File: src/rtl/mac_stream_feeder_if.sv
// -----------------------------------------------------------------------------
// mac_stream_feeder_if
// Bundle of every bus the feeder touches. The feeder uses the master modport:
// it drives the operand stream ready, the MAC controls and the result stream.
// The surrounding environment (operand buffer, MAC, result collector) uses the
// slave modport.
//   s_valid/s_ready/s_a/s_b/s_last   operand beat stream (signed operands)
//   mac_clear/mac_en/mac_a/mac_b     controls and operands to the MAC
//   mac_acc                          registered accumulator from the MAC
//   m_valid/m_ready/m_data/m_count/m_ovf  result stream
// -----------------------------------------------------------------------------
interface mac_stream_feeder_if #(
  parameter int DATA_W = 8,
  parameter int ACC_W  = 32,
  parameter int MAX_K  = 256
);
  localparam int CW = $clog2(MAX_K + 1);

  logic                     s_valid;
  logic                     s_ready;
  logic signed [DATA_W-1:0] s_a;
  logic signed [DATA_W-1:0] s_b;
  logic                     s_last;

  logic                     mac_clear;
  logic                     mac_en;
  logic signed [DATA_W-1:0] mac_a;
  logic signed [DATA_W-1:0] mac_b;
  logic        [ACC_W-1:0]  mac_acc;

  logic                     m_valid;
  logic                     m_ready;
  logic        [ACC_W-1:0]  m_data;
  logic        [CW-1:0]     m_count;
  logic                     m_ovf;

  modport master (
    input  s_valid, s_a, s_b, s_last, mac_acc, m_ready,
    output s_ready, mac_clear, mac_en, mac_a, mac_b,
           m_valid, m_data, m_count, m_ovf
  );

  modport slave (
    output s_valid, s_a, s_b, s_last, mac_acc, m_ready,
    input  s_ready, mac_clear, mac_en, mac_a, mac_b,
           m_valid, m_data, m_count, m_ovf
  );
endinterface

File: src/rtl/mac_stream_feeder.sv
// -----------------------------------------------------------------------------
// mac_stream_feeder
// Streaming front/back end for one accumulator MAC lane. Operand pairs arrive
// on a valid/ready stream terminated by a last flag; each accepted beat is
// forwarded to the MAC with mac_en. After the last beat the final accumulator
// is captured and offered on the result stream together with the beat count
// and an overflow flag (more than MAX_K beats in the vector).
//
// Ports:
//   clk  - clock, rising edge
//   rst  - asynchronous active-high reset (returns to CLEAR, drops result)
//   bus  - mac_stream_feeder_if.master (operand, MAC and result buses)
//
// Build option:
//   MAC_FEEDER_ZERO_SKIP_EN - when defined, accepted beats with a zero operand
//   are counted and honour s_last but do not pulse mac_en (the product is zero,
//   so the accumulator value is unaffected and the MAC stays idle).
// -----------------------------------------------------------------------------
module mac_stream_feeder #(
  parameter int DATA_W = 8,
  parameter int ACC_W  = 32,
  parameter int MAX_K  = 256
) (
  input  logic                 clk,
  input  logic                 rst,
  mac_stream_feeder_if.master  bus
);

  localparam int CW = $clog2(MAX_K + 1);
  localparam logic [CW-1:0] MAX_K_C = CW'(MAX_K);

  typedef enum logic [1:0] {
    ST_CLEAR   = 2'd0,
    ST_ACCUM   = 2'd1,
    ST_CAPTURE = 2'd2,
    ST_OUT     = 2'd3
  } state_t;

  state_t              state_r;
  state_t              state_next_s;
  logic [CW-1:0]       count_r;
  logic                ovf_r;
  logic [ACC_W-1:0]    m_data_r;
  logic [CW-1:0]       m_count_r;
  logic                m_ovf_r;

  logic                accept_s;
  logic                s_ready_s;
  logic                mac_clear_s;
  logic                mac_en_s;
  logic [DATA_W-1:0]   mac_a_s;
  logic [DATA_W-1:0]   mac_b_s;
  logic                load_result_s;

  // Decides whether an accepted beat has to be sent through the MAC.
  function automatic logic feed_mac(input logic [DATA_W-1:0] a,
                                    input logic [DATA_W-1:0] b);
`ifdef MAC_FEEDER_ZERO_SKIP_EN
    feed_mac = (a != {DATA_W{1'b0}}) && (b != {DATA_W{1'b0}});
`else
    feed_mac = 1'b1;
`endif
  endfunction

  // State register.
  always_ff @(posedge clk or posedge rst) begin
    if (rst) begin
      state_r <= ST_CLEAR;
    end else begin
      state_r <= state_next_s;
    end
  end

  // Next-state and MAC/stream control decode.
  always_comb begin
    state_next_s  = state_r;
    accept_s      = 1'b0;
    s_ready_s     = 1'b0;
    mac_clear_s   = 1'b0;
    mac_en_s      = 1'b0;
    mac_a_s       = {DATA_W{1'b0}};
    mac_b_s       = {DATA_W{1'b0}};
    load_result_s = 1'b0;
    case (state_r)
      ST_CLEAR: begin
        mac_clear_s  = 1'b1;
        state_next_s = ST_ACCUM;
      end
      ST_ACCUM: begin
        s_ready_s = 1'b1;
        if (bus.s_valid) begin
          // Operands only reach the MAC on an accepted beat; zero otherwise.
          accept_s = 1'b1;
          mac_a_s  = bus.s_a;
          mac_b_s  = bus.s_b;
          mac_en_s = feed_mac(bus.s_a, bus.s_b);
          if (bus.s_last) begin
            state_next_s = ST_CAPTURE;
          end else begin
            state_next_s = ST_ACCUM;
          end
        end else begin
          state_next_s = ST_ACCUM;
        end
      end
      ST_CAPTURE: begin
        // mac_acc is registered in the MAC, so it includes the last product now.
        load_result_s = 1'b1;
        state_next_s  = ST_OUT;
      end
      ST_OUT: begin
        if (bus.m_ready) begin
          state_next_s = ST_CLEAR;
        end else begin
          state_next_s = ST_OUT;
        end
      end
      default: begin
        state_next_s = ST_CLEAR;
      end
    endcase
  end

  // Beat counter (saturating at MAX_K) and sticky overflow flag.
  always_ff @(posedge clk or posedge rst) begin
    if (rst) begin
      count_r <= {CW{1'b0}};
      ovf_r   <= 1'b0;
    end else if (state_r == ST_CLEAR) begin
      count_r <= {CW{1'b0}};
      ovf_r   <= 1'b0;
    end else if (accept_s) begin
      if (count_r == MAX_K_C) begin
        ovf_r <= 1'b1;
      end else begin
        count_r <= count_r + {{(CW-1){1'b0}}, 1'b1};
      end
    end else begin
      count_r <= count_r;
    end
  end

  // Result holding registers, loaded once per vector in CAPTURE.
  always_ff @(posedge clk or posedge rst) begin
    if (rst) begin
      m_data_r  <= {ACC_W{1'b0}};
      m_count_r <= {CW{1'b0}};
      m_ovf_r   <= 1'b0;
    end else if (load_result_s) begin
      m_data_r  <= bus.mac_acc;
      m_count_r <= count_r;
      m_ovf_r   <= ovf_r;
    end else begin
      m_data_r  <= m_data_r;
      m_count_r <= m_count_r;
      m_ovf_r   <= m_ovf_r;
    end
  end

  assign bus.s_ready   = s_ready_s;
  assign bus.mac_clear = mac_clear_s;
  assign bus.mac_en    = mac_en_s;
  assign bus.mac_a     = mac_a_s;
  assign bus.mac_b     = mac_b_s;
  // Decoded straight from the state register so reset drops it asynchronously.
  assign bus.m_valid   = (state_r == ST_OUT);
  assign bus.m_data    = m_data_r;
  assign bus.m_count   = m_count_r;
  assign bus.m_ovf     = m_ovf_r;

endmodule

File: src/flat_wrapper.sv
// flat-port wrapper written by rule: the top's interface ports become plain ports
module mac_stream_feeder_flat 
#(
  parameter int DATA_W = 8,
  parameter int ACC_W  = 32,
  parameter int MAX_K  = 256
)
  (clk, rst, bus_s_valid, bus_s_a, bus_s_b, bus_s_last, bus_mac_acc, bus_m_ready, bus_s_ready, bus_mac_clear, bus_mac_en, bus_mac_a, bus_mac_b, bus_m_valid, bus_m_data, bus_m_count, bus_m_ovf);
  mac_stream_feeder_if #(.DATA_W(DATA_W), .ACC_W(ACC_W), .MAX_K(MAX_K)) bus_i ();
  input  logic clk;
  input  logic rst;
  input wire logic [$bits(bus_i.s_valid)-1:0] bus_s_valid;
  input wire logic [$bits(bus_i.s_a)-1:0] bus_s_a;
  input wire logic [$bits(bus_i.s_b)-1:0] bus_s_b;
  input wire logic [$bits(bus_i.s_last)-1:0] bus_s_last;
  input wire logic [$bits(bus_i.mac_acc)-1:0] bus_mac_acc;
  input wire logic [$bits(bus_i.m_ready)-1:0] bus_m_ready;
  output wire logic [$bits(bus_i.s_ready)-1:0] bus_s_ready;
  output wire logic [$bits(bus_i.mac_clear)-1:0] bus_mac_clear;
  output wire logic [$bits(bus_i.mac_en)-1:0] bus_mac_en;
  output wire logic [$bits(bus_i.mac_a)-1:0] bus_mac_a;
  output wire logic [$bits(bus_i.mac_b)-1:0] bus_mac_b;
  output wire logic [$bits(bus_i.m_valid)-1:0] bus_m_valid;
  output wire logic [$bits(bus_i.m_data)-1:0] bus_m_data;
  output wire logic [$bits(bus_i.m_count)-1:0] bus_m_count;
  output wire logic [$bits(bus_i.m_ovf)-1:0] bus_m_ovf;
  assign bus_i.s_valid = bus_s_valid;
  assign bus_i.s_a = bus_s_a;
  assign bus_i.s_b = bus_s_b;
  assign bus_i.s_last = bus_s_last;
  assign bus_i.mac_acc = bus_mac_acc;
  assign bus_i.m_ready = bus_m_ready;
  assign bus_s_ready = bus_i.s_ready;
  assign bus_mac_clear = bus_i.mac_clear;
  assign bus_mac_en = bus_i.mac_en;
  assign bus_mac_a = bus_i.mac_a;
  assign bus_mac_b = bus_i.mac_b;
  assign bus_m_valid = bus_i.m_valid;
  assign bus_m_data = bus_i.m_data;
  assign bus_m_count = bus_i.m_count;
  assign bus_m_ovf = bus_i.m_ovf;
  mac_stream_feeder #(.DATA_W(DATA_W), .ACC_W(ACC_W), .MAX_K(MAX_K)) u_core (.clk(clk), .rst(rst), .bus(bus_i));
endmodule
File: config.mk
export PLATFORM = ihp-sg13g2
export DESIGN_NAME = mac_stream_feeder_flat
export DESIGN_NICKNAME = d
export VERILOG_FILES = /design/src/rtl/mac_stream_feeder_if.sv /design/src/rtl/mac_stream_feeder.sv /design/src/flat_wrapper.sv
export SDC_FILE = /design/constraint.sdc
export NUM_CORES = 1
export LEC_CHECK = 0
export ABC_CLOCK_PERIOD_IN_PS = 4400
export BUFFER_PORTS_ARGS = -buffer_cell sg13g2_buf_4
export CORE_MARGIN = 22
export CORE_UTILIZATION = 51
export DETAILED_ROUTE_END_ITERATION = 16
export MAX_ROUTING_LAYER = Metal4
export PLACE_DENSITY = 0.86
export SETUP_SLACK_MARGIN = 0.5
export SYNTH_ARGS = -nofsm -noshare
export SYNTH_HDL_FRONTEND = slang
export SYNTH_SLANG_ARGS = --single-unit
export TNS_END_PERCENT = 10
File: constraint.sdc
create_clock -name clk -period 4.4 [get_ports clk]
set_clock_uncertainty 0.1 [all_clocks]
set_input_delay 0.66 -clock clk [delete_from_list [all_inputs] [get_ports clk]]
set_output_delay 0.66 -clock clk [all_outputs]
set_load 0.02 [all_outputs]
==> results of run 1 <==
[worst max path at each step]
stage	from	to	slack, ns	cells after the start
3_3_place_gp	bus_s_valid	bus_mac_a[2]	2.22	7
5_1_grt	bus_s_valid	bus_mac_a[2]	2.11	7
4_1_cts	bus_s_valid	bus_mac_a[4]	2.18	7
6_report	bus_s_valid	bus_mac_a[4]	2.17	7
3_5_place_dp	bus_s_valid	bus_mac_a[4]	2.19	7
2_1_floorplan	bus_s_valid	bus_mac_a[0]	2.44	5
[per-layer routing]
layer | global-route usage [%] | vias to the layer above | part of all wire (%)
Metal1 | - | 903 | -
Metal2 | 17.0 | 735 | 50
Metal3 | 12.9 | 10 | 50
Metal4 | 0 | 0 | 0.53
Metal5 | - | - | 0
[through the flow]
stage | worst slack (ns) | power (mW) | cell area (µm²) | utilization [%] | std cells
6_report | 2.17 | 1.72 | 5960 | 76.4 | 306
2_1_floorplan | 2.44 | 1.26 | 4140 | - | 171
3_3_place_gp | 2.22 | 1.55 | 5820 | 74.6 | 295
5_1_grt | 2.11 | 1.80 | 5960 | 76.4 | 306
3_5_place_dp | 2.19 | 1.57 | 5820 | 74.6 | 295
4_1_cts | 2.18 | 1.74 | 5960 | 76.4 | 306
[worst max-delay path, stage by stage]
cell and delay [ns]:
buf_4 0.07, nand3b_1 0.10, inv_2 0.08, buf_1 0.16
buf_1 0.18, and2_1 0.12, buf_4 0.10
[registers in the layout (all words and copies together) (netlist names)]
| signal | count |
|---|---|
| u_core.ovf_r | 1 |
| u_core.bus.m_data | 32 |
| u_core.count_r | 9 |
| u_core.bus.m_count | 9 |
| u_core.state_r | 2 |
| u_core.bus.m_ovf | 1 |
[final cells by class]
type	instances	share of cell area (%)
Clock buffer	9	2.19
Clock inverter	2	0.183
Inverter	6	0.578
Multi-Input combinational cell	104	22.9
Sequential cell	54	44.4
Timing Repair Buffer	131	29.8
[cell usage in the layout, fill, tap and decap left out, drive strengths merged, types with 3 or more instances in the layout]
cell type  count
o21ai          3
and2          18
nand4          3
nor4           5
buf          140
dfrbpq        54
nand3          3
nand2          3
mux2          42
nor2          10
inv            8
xnor2          6
[power groups by stage]
stage	combinational, mW	sequential (mW)	clock, mW
after detailed placement	0.580	0.989	0
after global routing	0.610	0.993	0.195
after global placement	0.573	0.981	0
final	0.572	0.978	0.175
after floorplan	0.197	1.06	0
after CTS	0.584	0.981	0.177
[kinds of logic (layout without fill, tap and decap cells)]
| kind of cell | Yosys count | after routing | share of synthesized area (%) |
|---|---|---|---|
| compound gates | 6 | 6 | 1.40 |
| flops | 54 | 54 | 64.0 |
| mux | 42 | 42 | 18.4 |
| simple gates | 49 | 49 | 10.7 |
| xor+xnor | 7 | 7 | 2.46 |
| buf+inv | 13 | 148 | 3.03 |
==> impl_metrics.py, run 1 <==
metrics = {
    "logic_synthesis": {
        "ys.flop_type": "dfrbpq_1",
        "syn_avg_cell_area_um2": 24.2,
        "synth.largest_area_cell": "dfrbpq_1",
        "netlist_top_cells_count": "dfrbpq_1 (54), mux2_1 (42), and2_1 (18), nor2_1 (10), xnor2_1 (6)",
        "synth_seq_area_share_pct": 64.0,
        "ys_ff_latch": 54,
        "yosys_warnings": 1,
        "syn_area_um2": 4140,
        "synthDistinctLibCells": 21,
        "syn_inst": 171,
        "post-synth-top-count-cell": "dfrbpq_1",
        "synthTopCellsByArea": "dfrbpq_1 (64%), mux2_1 (18%), and2_1 (3.9%), xnor2_1 (2.1%), buf_4 (1.8%)",
        "synth_top_area_share_pct": 64.0,
        "syn_nets": 224,
    },
    "clocking": {
        "hold_buffers": 0,
        "root_buffer": "buf_4",
        "cts_tree": "done",
        "h-tree-depth": 3,
        "cts.path.max_buffers": 2,
        "path_clk_slew_ns": 0.05,
        "clk_latency_ns": 0.23,
        "cts_resized": 0,
        "cts_sinks": 54,
        "numCtsBuffers": 9,
        "post-cts-setup-buffers": 0,
    },
    "detailed_routing": {
        "ant_nets": 0,
        "wl_metal2_um": 4680,
        "drt_pass1_iterations": 4,
        "wl_per_cell_um": 30.9,
        "wl_metal3_um": 4730,
        "wl_metal4_um": 50,
        "vias": 1648,
        "via_per_inst": 5.39,
        "drt_wl_total_um": 9460,
        "drtIter0Drc": 55,
        "drc": 0,
    },
    "floorplan": {
        "die-area_um2": 18000,
        "pin_count": 115,
        "die_w_um": 134,
        "core-area_um2": 7800,
        "initial_utilization_pct": 53.0,
        "rows": 23,
        "n_tap_cell": 0,
        "die_y_um": 134,
    },
    "power_and_ir_drop": {
        "p_seq_share_pct": 56.7,
        "p_sw_share_pct": 24.3,
        "p_switching_mw": 0.420,
        "leakage_nw": 170,
        "power_density_nw_per_um2": 289,
        "ir_worst_vdd_v": 0.00175,
        "pwr-share-comb_pct": 33.2,
        "clockPowerShare_pct": 10.1,
        "cellInternalPower_mw": 1.30,
    },
    "sta": {
        "worstMarginPinSlew_ns": 0.470,
        "relSlewSlack_pct": 81.3,
        "tns_ns": 0,
        "slew_violations": 0,
        "fmax_ghz": 0.449,
        "hold_viol": 0,
        "rsz0062_at_grt": "false",
        "hold_slack_ns": 0.222,
        "finalSetupViolCount": 0,
        "min_period_ns": 2.23,
        "drv_fanout": 0,
        "finalCritPeriodShare_pct": 50.6,
    },
    "placement": {
        "dp_hpwl_um": 8030,
        "gp_congestion": 0.766,
        "io_buffers": 114,
    },
    "worst_setup_path": {
        "reg2reg_depth": 4,
        "cp.arrival_ns": 1.47,
        "required_ns": 3.64,
        "reg2reg_to": "u_core.bus.m_data[3]",
        "cp_max_fo": 8,
        "end_kind": "output pin",
        "cp-start-kind": "primary input",
        "rr_startpoint": "u_core.state_r[1]",
        "worstSetupPathType": "primary input to output pin",
        "r2r_slack_ns": 2.71,
    },
    "cells_and_area": {
        "n_antenna_cell": 0,
        "nFillCells": 316,
        "syn2layout_area_growth_pct": 44.2,
        "multi_input_area_um2": 1360,
        "layout.area.seq_um2": 2650,
        "layout.nets": 359,
        "drive_above_1_share_pct": 40.5,
    },
    "global_routing": {
        "grt_pass1_vias": 1902,
        "grt_usage_pct": 10.3,
        "grt.overflow.total": 0,
        "grt_pass1_wl_um": 14000,
        "antenna_found_initial": 0,
        "grt_max_degree": 9,
    },
    "hold_path": {
        "worstHoldStart": "u_core.ovf_r",
        "min_path_type": "register to register",
        "whs_endpoint": "u_core.ovf_r",
        "hold_depth": 2,
    },
    "run_status": {
        "outcome": "complete, no violations",
    },
    "flow_run": {
        "cap_viol_max_count": 0,
    },
}
No activity file was read; power rests on OpenSTA's default activity.
==> run 2: changes to the inputs <==
- ABC_AREA: default -> 1
- ABC_CLOCK_PERIOD_IN_PS: 4400 -> 2140
- CORE_UTILIZATION: 51 -> 48
- PLACE_DENSITY: 0.86 -> 0.82
- clock period: 4.4 -> 2.14 ns (I/O delays scaled with it)
==> impl_metrics.py, run 2 <==
metrics = {
    "power_and_ir_drop": {
        "ir_worst_vdd_v": 0.00610,
        "power_density_nw_per_um2": 608,
        "cellInternalPower_mw": 2.75,
        "pwr-share-comb_pct": 35.7,
        "clockPowerShare_pct": 9.6,
        "leakage_nw": 205,
        "p_seq_share_pct": 54.7,
        "finalPower_mw": 3.70,
        "p_switching_mw": 0.949,
        "p_sw_share_pct": 25.6,
    },
    "cells_and_area": {
        "layout.nets": 390,
        "nFillCells": 378,
        "multi_input_area_um2": 1400,
        "stdcell_count": 337,
        "drive_above_1_share_pct": 40.9,
        "final_common_cell": "buf_4",
        "syn2layout_area_growth_pct": 44.4,
        "layout.area.seq_um2": 2650,
        "n_antenna_cell": 0,
        "most-common-layout-cells": "buf_4 (125), dfrbpq_1 (54), mux2_1 (33)",
        "largest_reg_flops": 32,
        "fin_area_um2": 6080,
    },
    "logic_synthesis": {
        "netlist_top_cells_count": "dfrbpq_1 (54), mux2_1 (33), nand2_1 (23), nor2b_1 (18), o21ai_1 (12)",
        "synth.largest_area_cell": "dfrbpq_1",
        "synth.area.mux_share_pct": 14.2,
        "synth_compound_area_share_pct": 4.13,
        "post-synth-top-count-cell": "dfrbpq_1",
        "ys.flop_type": "dfrbpq_1",
        "synthSimpleGateAreaFrac_pct": 14.9,
        "synth_comb_area_leader": "simple AND/OR/NAND/NOR gates",
        "synth-xor-area-share_pct": 0,
        "synth_top_area_share_pct": 62.8,
        "synthTopCellsByArea": "dfrbpq_1 (63%), mux2_1 (14%), nand2_1 (4.0%), nor2b_1 (3.9%), o21ai_1 (2.6%)",
        "syn_area_um2": 4210,
        "syn_avg_cell_area_um2": 21.0,
        "synth_seq_area_share_pct": 62.8,
        "ys_ff_latch": 54,
        "yosys_warnings": 1,
        "syn_nets": 254,
        "synthDistinctLibCells": 23,
        "syn_inst": 201,
    },
    "sta": {
        "hold_slack_ns": 0.144,
        "hold_viol": 0,
        "finalCritPeriodShare_pct": 72.1,
        "relSlewSlack_pct": 87.7,
        "finalSetupViolCount": 0,
        "worstMarginPinSlew_ns": 0.308,
        "min_period_ns": 1.54,
        "rsz0062_at_grt": "false",
        "tns_ns": 0,
        "drv_fanout": 0,
        "slew_violations": 0,
        "fmax_ghz": 0.648,
    },
    "worst_setup_path": {
        "cp-start-kind": "register",
        "worstSetupPathType": "register to output pin",
        "required_ns": 1.72,
        "end_kind": "output pin",
        "cp.arrival_ns": 1.12,
        "cp_max_fo": 8,
        "reg2reg_depth": 7,
    },
    "flow_run": {
        "cap_viol_max_count": 0,
    },
    "detailed_routing": {
        "drt_wl_total_um": 9370,
        "wl_metal4_um": 65,
        "wl_metal3_um": 4550,
        "drtIter0Drc": 55,
        "wl_per_cell_um": 27.8,
        "drc": 0,
        "vias": 1835,
        "wl_metal2_um": 4750,
        "via_per_inst": 5.45,
        "ant_nets": 0,
        "drt_pass1_iterations": 4,
    },
    "floorplan": {
        "n_tap_cell": 0,
        "die-area_um2": 19000,
        "pin_count": 115,
        "core-area_um2": 8490,
        "rows": 24,
        "initial_utilization_pct": 49.6,
        "die_w_um": 138,
        "die_y_um": 138,
    },
    "global_routing": {
        "grt_usage_pct": 9.56,
        "grt_pass1_vias": 1990,
        "grt.overflow.total": 0,
        "grt_max_degree": 9,
        "grt_pass1_wl_um": 14200,
        "antenna_found_initial": 0,
    },
    "hold_path": {
        "min_path_type": "primary input to register",
        "hold_depth": 2,
    },
    "placement": {
        "gp_congestion": 0.782,
        "dp_hpwl_um": 8020,
        "dpl-instance-area_um2": 5920,
        "dp_cells": 325,
        "io_buffers": 114,
    },
    "clocking": {
        "hold_buffers": 0,
        "clk_latency_ns": 0.23,
        "h-tree-depth": 3,
        "cts_sinks": 54,
        "root_buffer": "buf_4",
        "path_clk_slew_ns": 0.04,
        "numCtsBuffers": 9,
        "cts.path.max_buffers": 2,
        "cts_tree": "done",
    },
    "run_status": {
        "outcome": "complete, no violations",
    },
}
## run 2: worst max-delay path: stages (launching register included)
cell and delay [ns]:
dfrbpq_1 0.23, inv_4 0.04, nor2_2 0.05, and2_2 0.12, inv_2 0.04, buf_2 0.11, buf_4 0.10, nor2b_1 0.08
buf_4 0.12
## run 2: path summary, 6_finish.rpt
| check | from | endpoint | slack (ns) |
|---|---|---|---|
| worst max register to register | u_core.state_r[0] | u_core.bus.m_count[7] | 0.85 |
| max in group asynchronous | rst | u_core.bus.m_data[24] | 1.15 |
| worst max-delay path | u_core.state_r[0] | bus_mac_a[5] | 0.60 |
| worst min register to register | u_core.ovf_r | u_core.ovf_r | 0.19 |
| worst min-delay path | bus_s_last | u_core.state_r[0] | 0.14 |
| min in group asynchronous | rst | u_core.bus.m_data[12] | 0.24 |
## run 2: metal layers
layer | GRT usage, % | up-vias | share of wire [%]
Metal5 | - | - | 0
Metal4 | 0 | 0 | 0.69
Metal3 | 11.7 | 23 | 49
Metal2 | 16.3 | 834 | 51
Metal1 | - | 978 | -
## run 2: power by group through the flow
stage	Clock, mW	Combinational [mW]	Sequential, mW
2_1_floorplan	0	0.491	2.20
3_3_place_gp	0	1.31	2.03
3_5_place_dp	0	1.33	2.05
4_1_cts	0.366	1.35	2.03
5_1_grt	0.395	1.42	2.05
6_report	0.357	1.32	2.02
## run 2: repair_timing
action,4_1_cts,5_1_grt
pin swaps,1,0
hold endpoints to repair,0,0
resized for setup,2,2
setup buffers,1,0
cloned,0,0
endpoints found under the setup margin,8,8
## run 2: cells by family after synthesis
| family | count (synthesis) |
|---|---|
| simple gates | 73 |
| compound gates | 19 |
| flops | 54 |
| buf+inv | 22 |
| mux | 33 |
## run 2: layout make-up
class	count	share of cell area (%)
Timing Repair Buffer	133	29.8
Clock buffer	9	2.15
Clock inverter	2	0.179
Inverter	14	1.40
Sequential cell	54	43.5
Multi-Input combinational cell	125	23.0
## run 2: stage by stage
stage	setup slack (ns)	utilization, %
2_1_floorplan	0.565	-
3_3_place_gp	0.608	69.8
3_5_place_dp	0.536	69.8
4_1_cts	0.527	71.6
5_1_grt	0.506	71.6
6_report	0.597	71.6
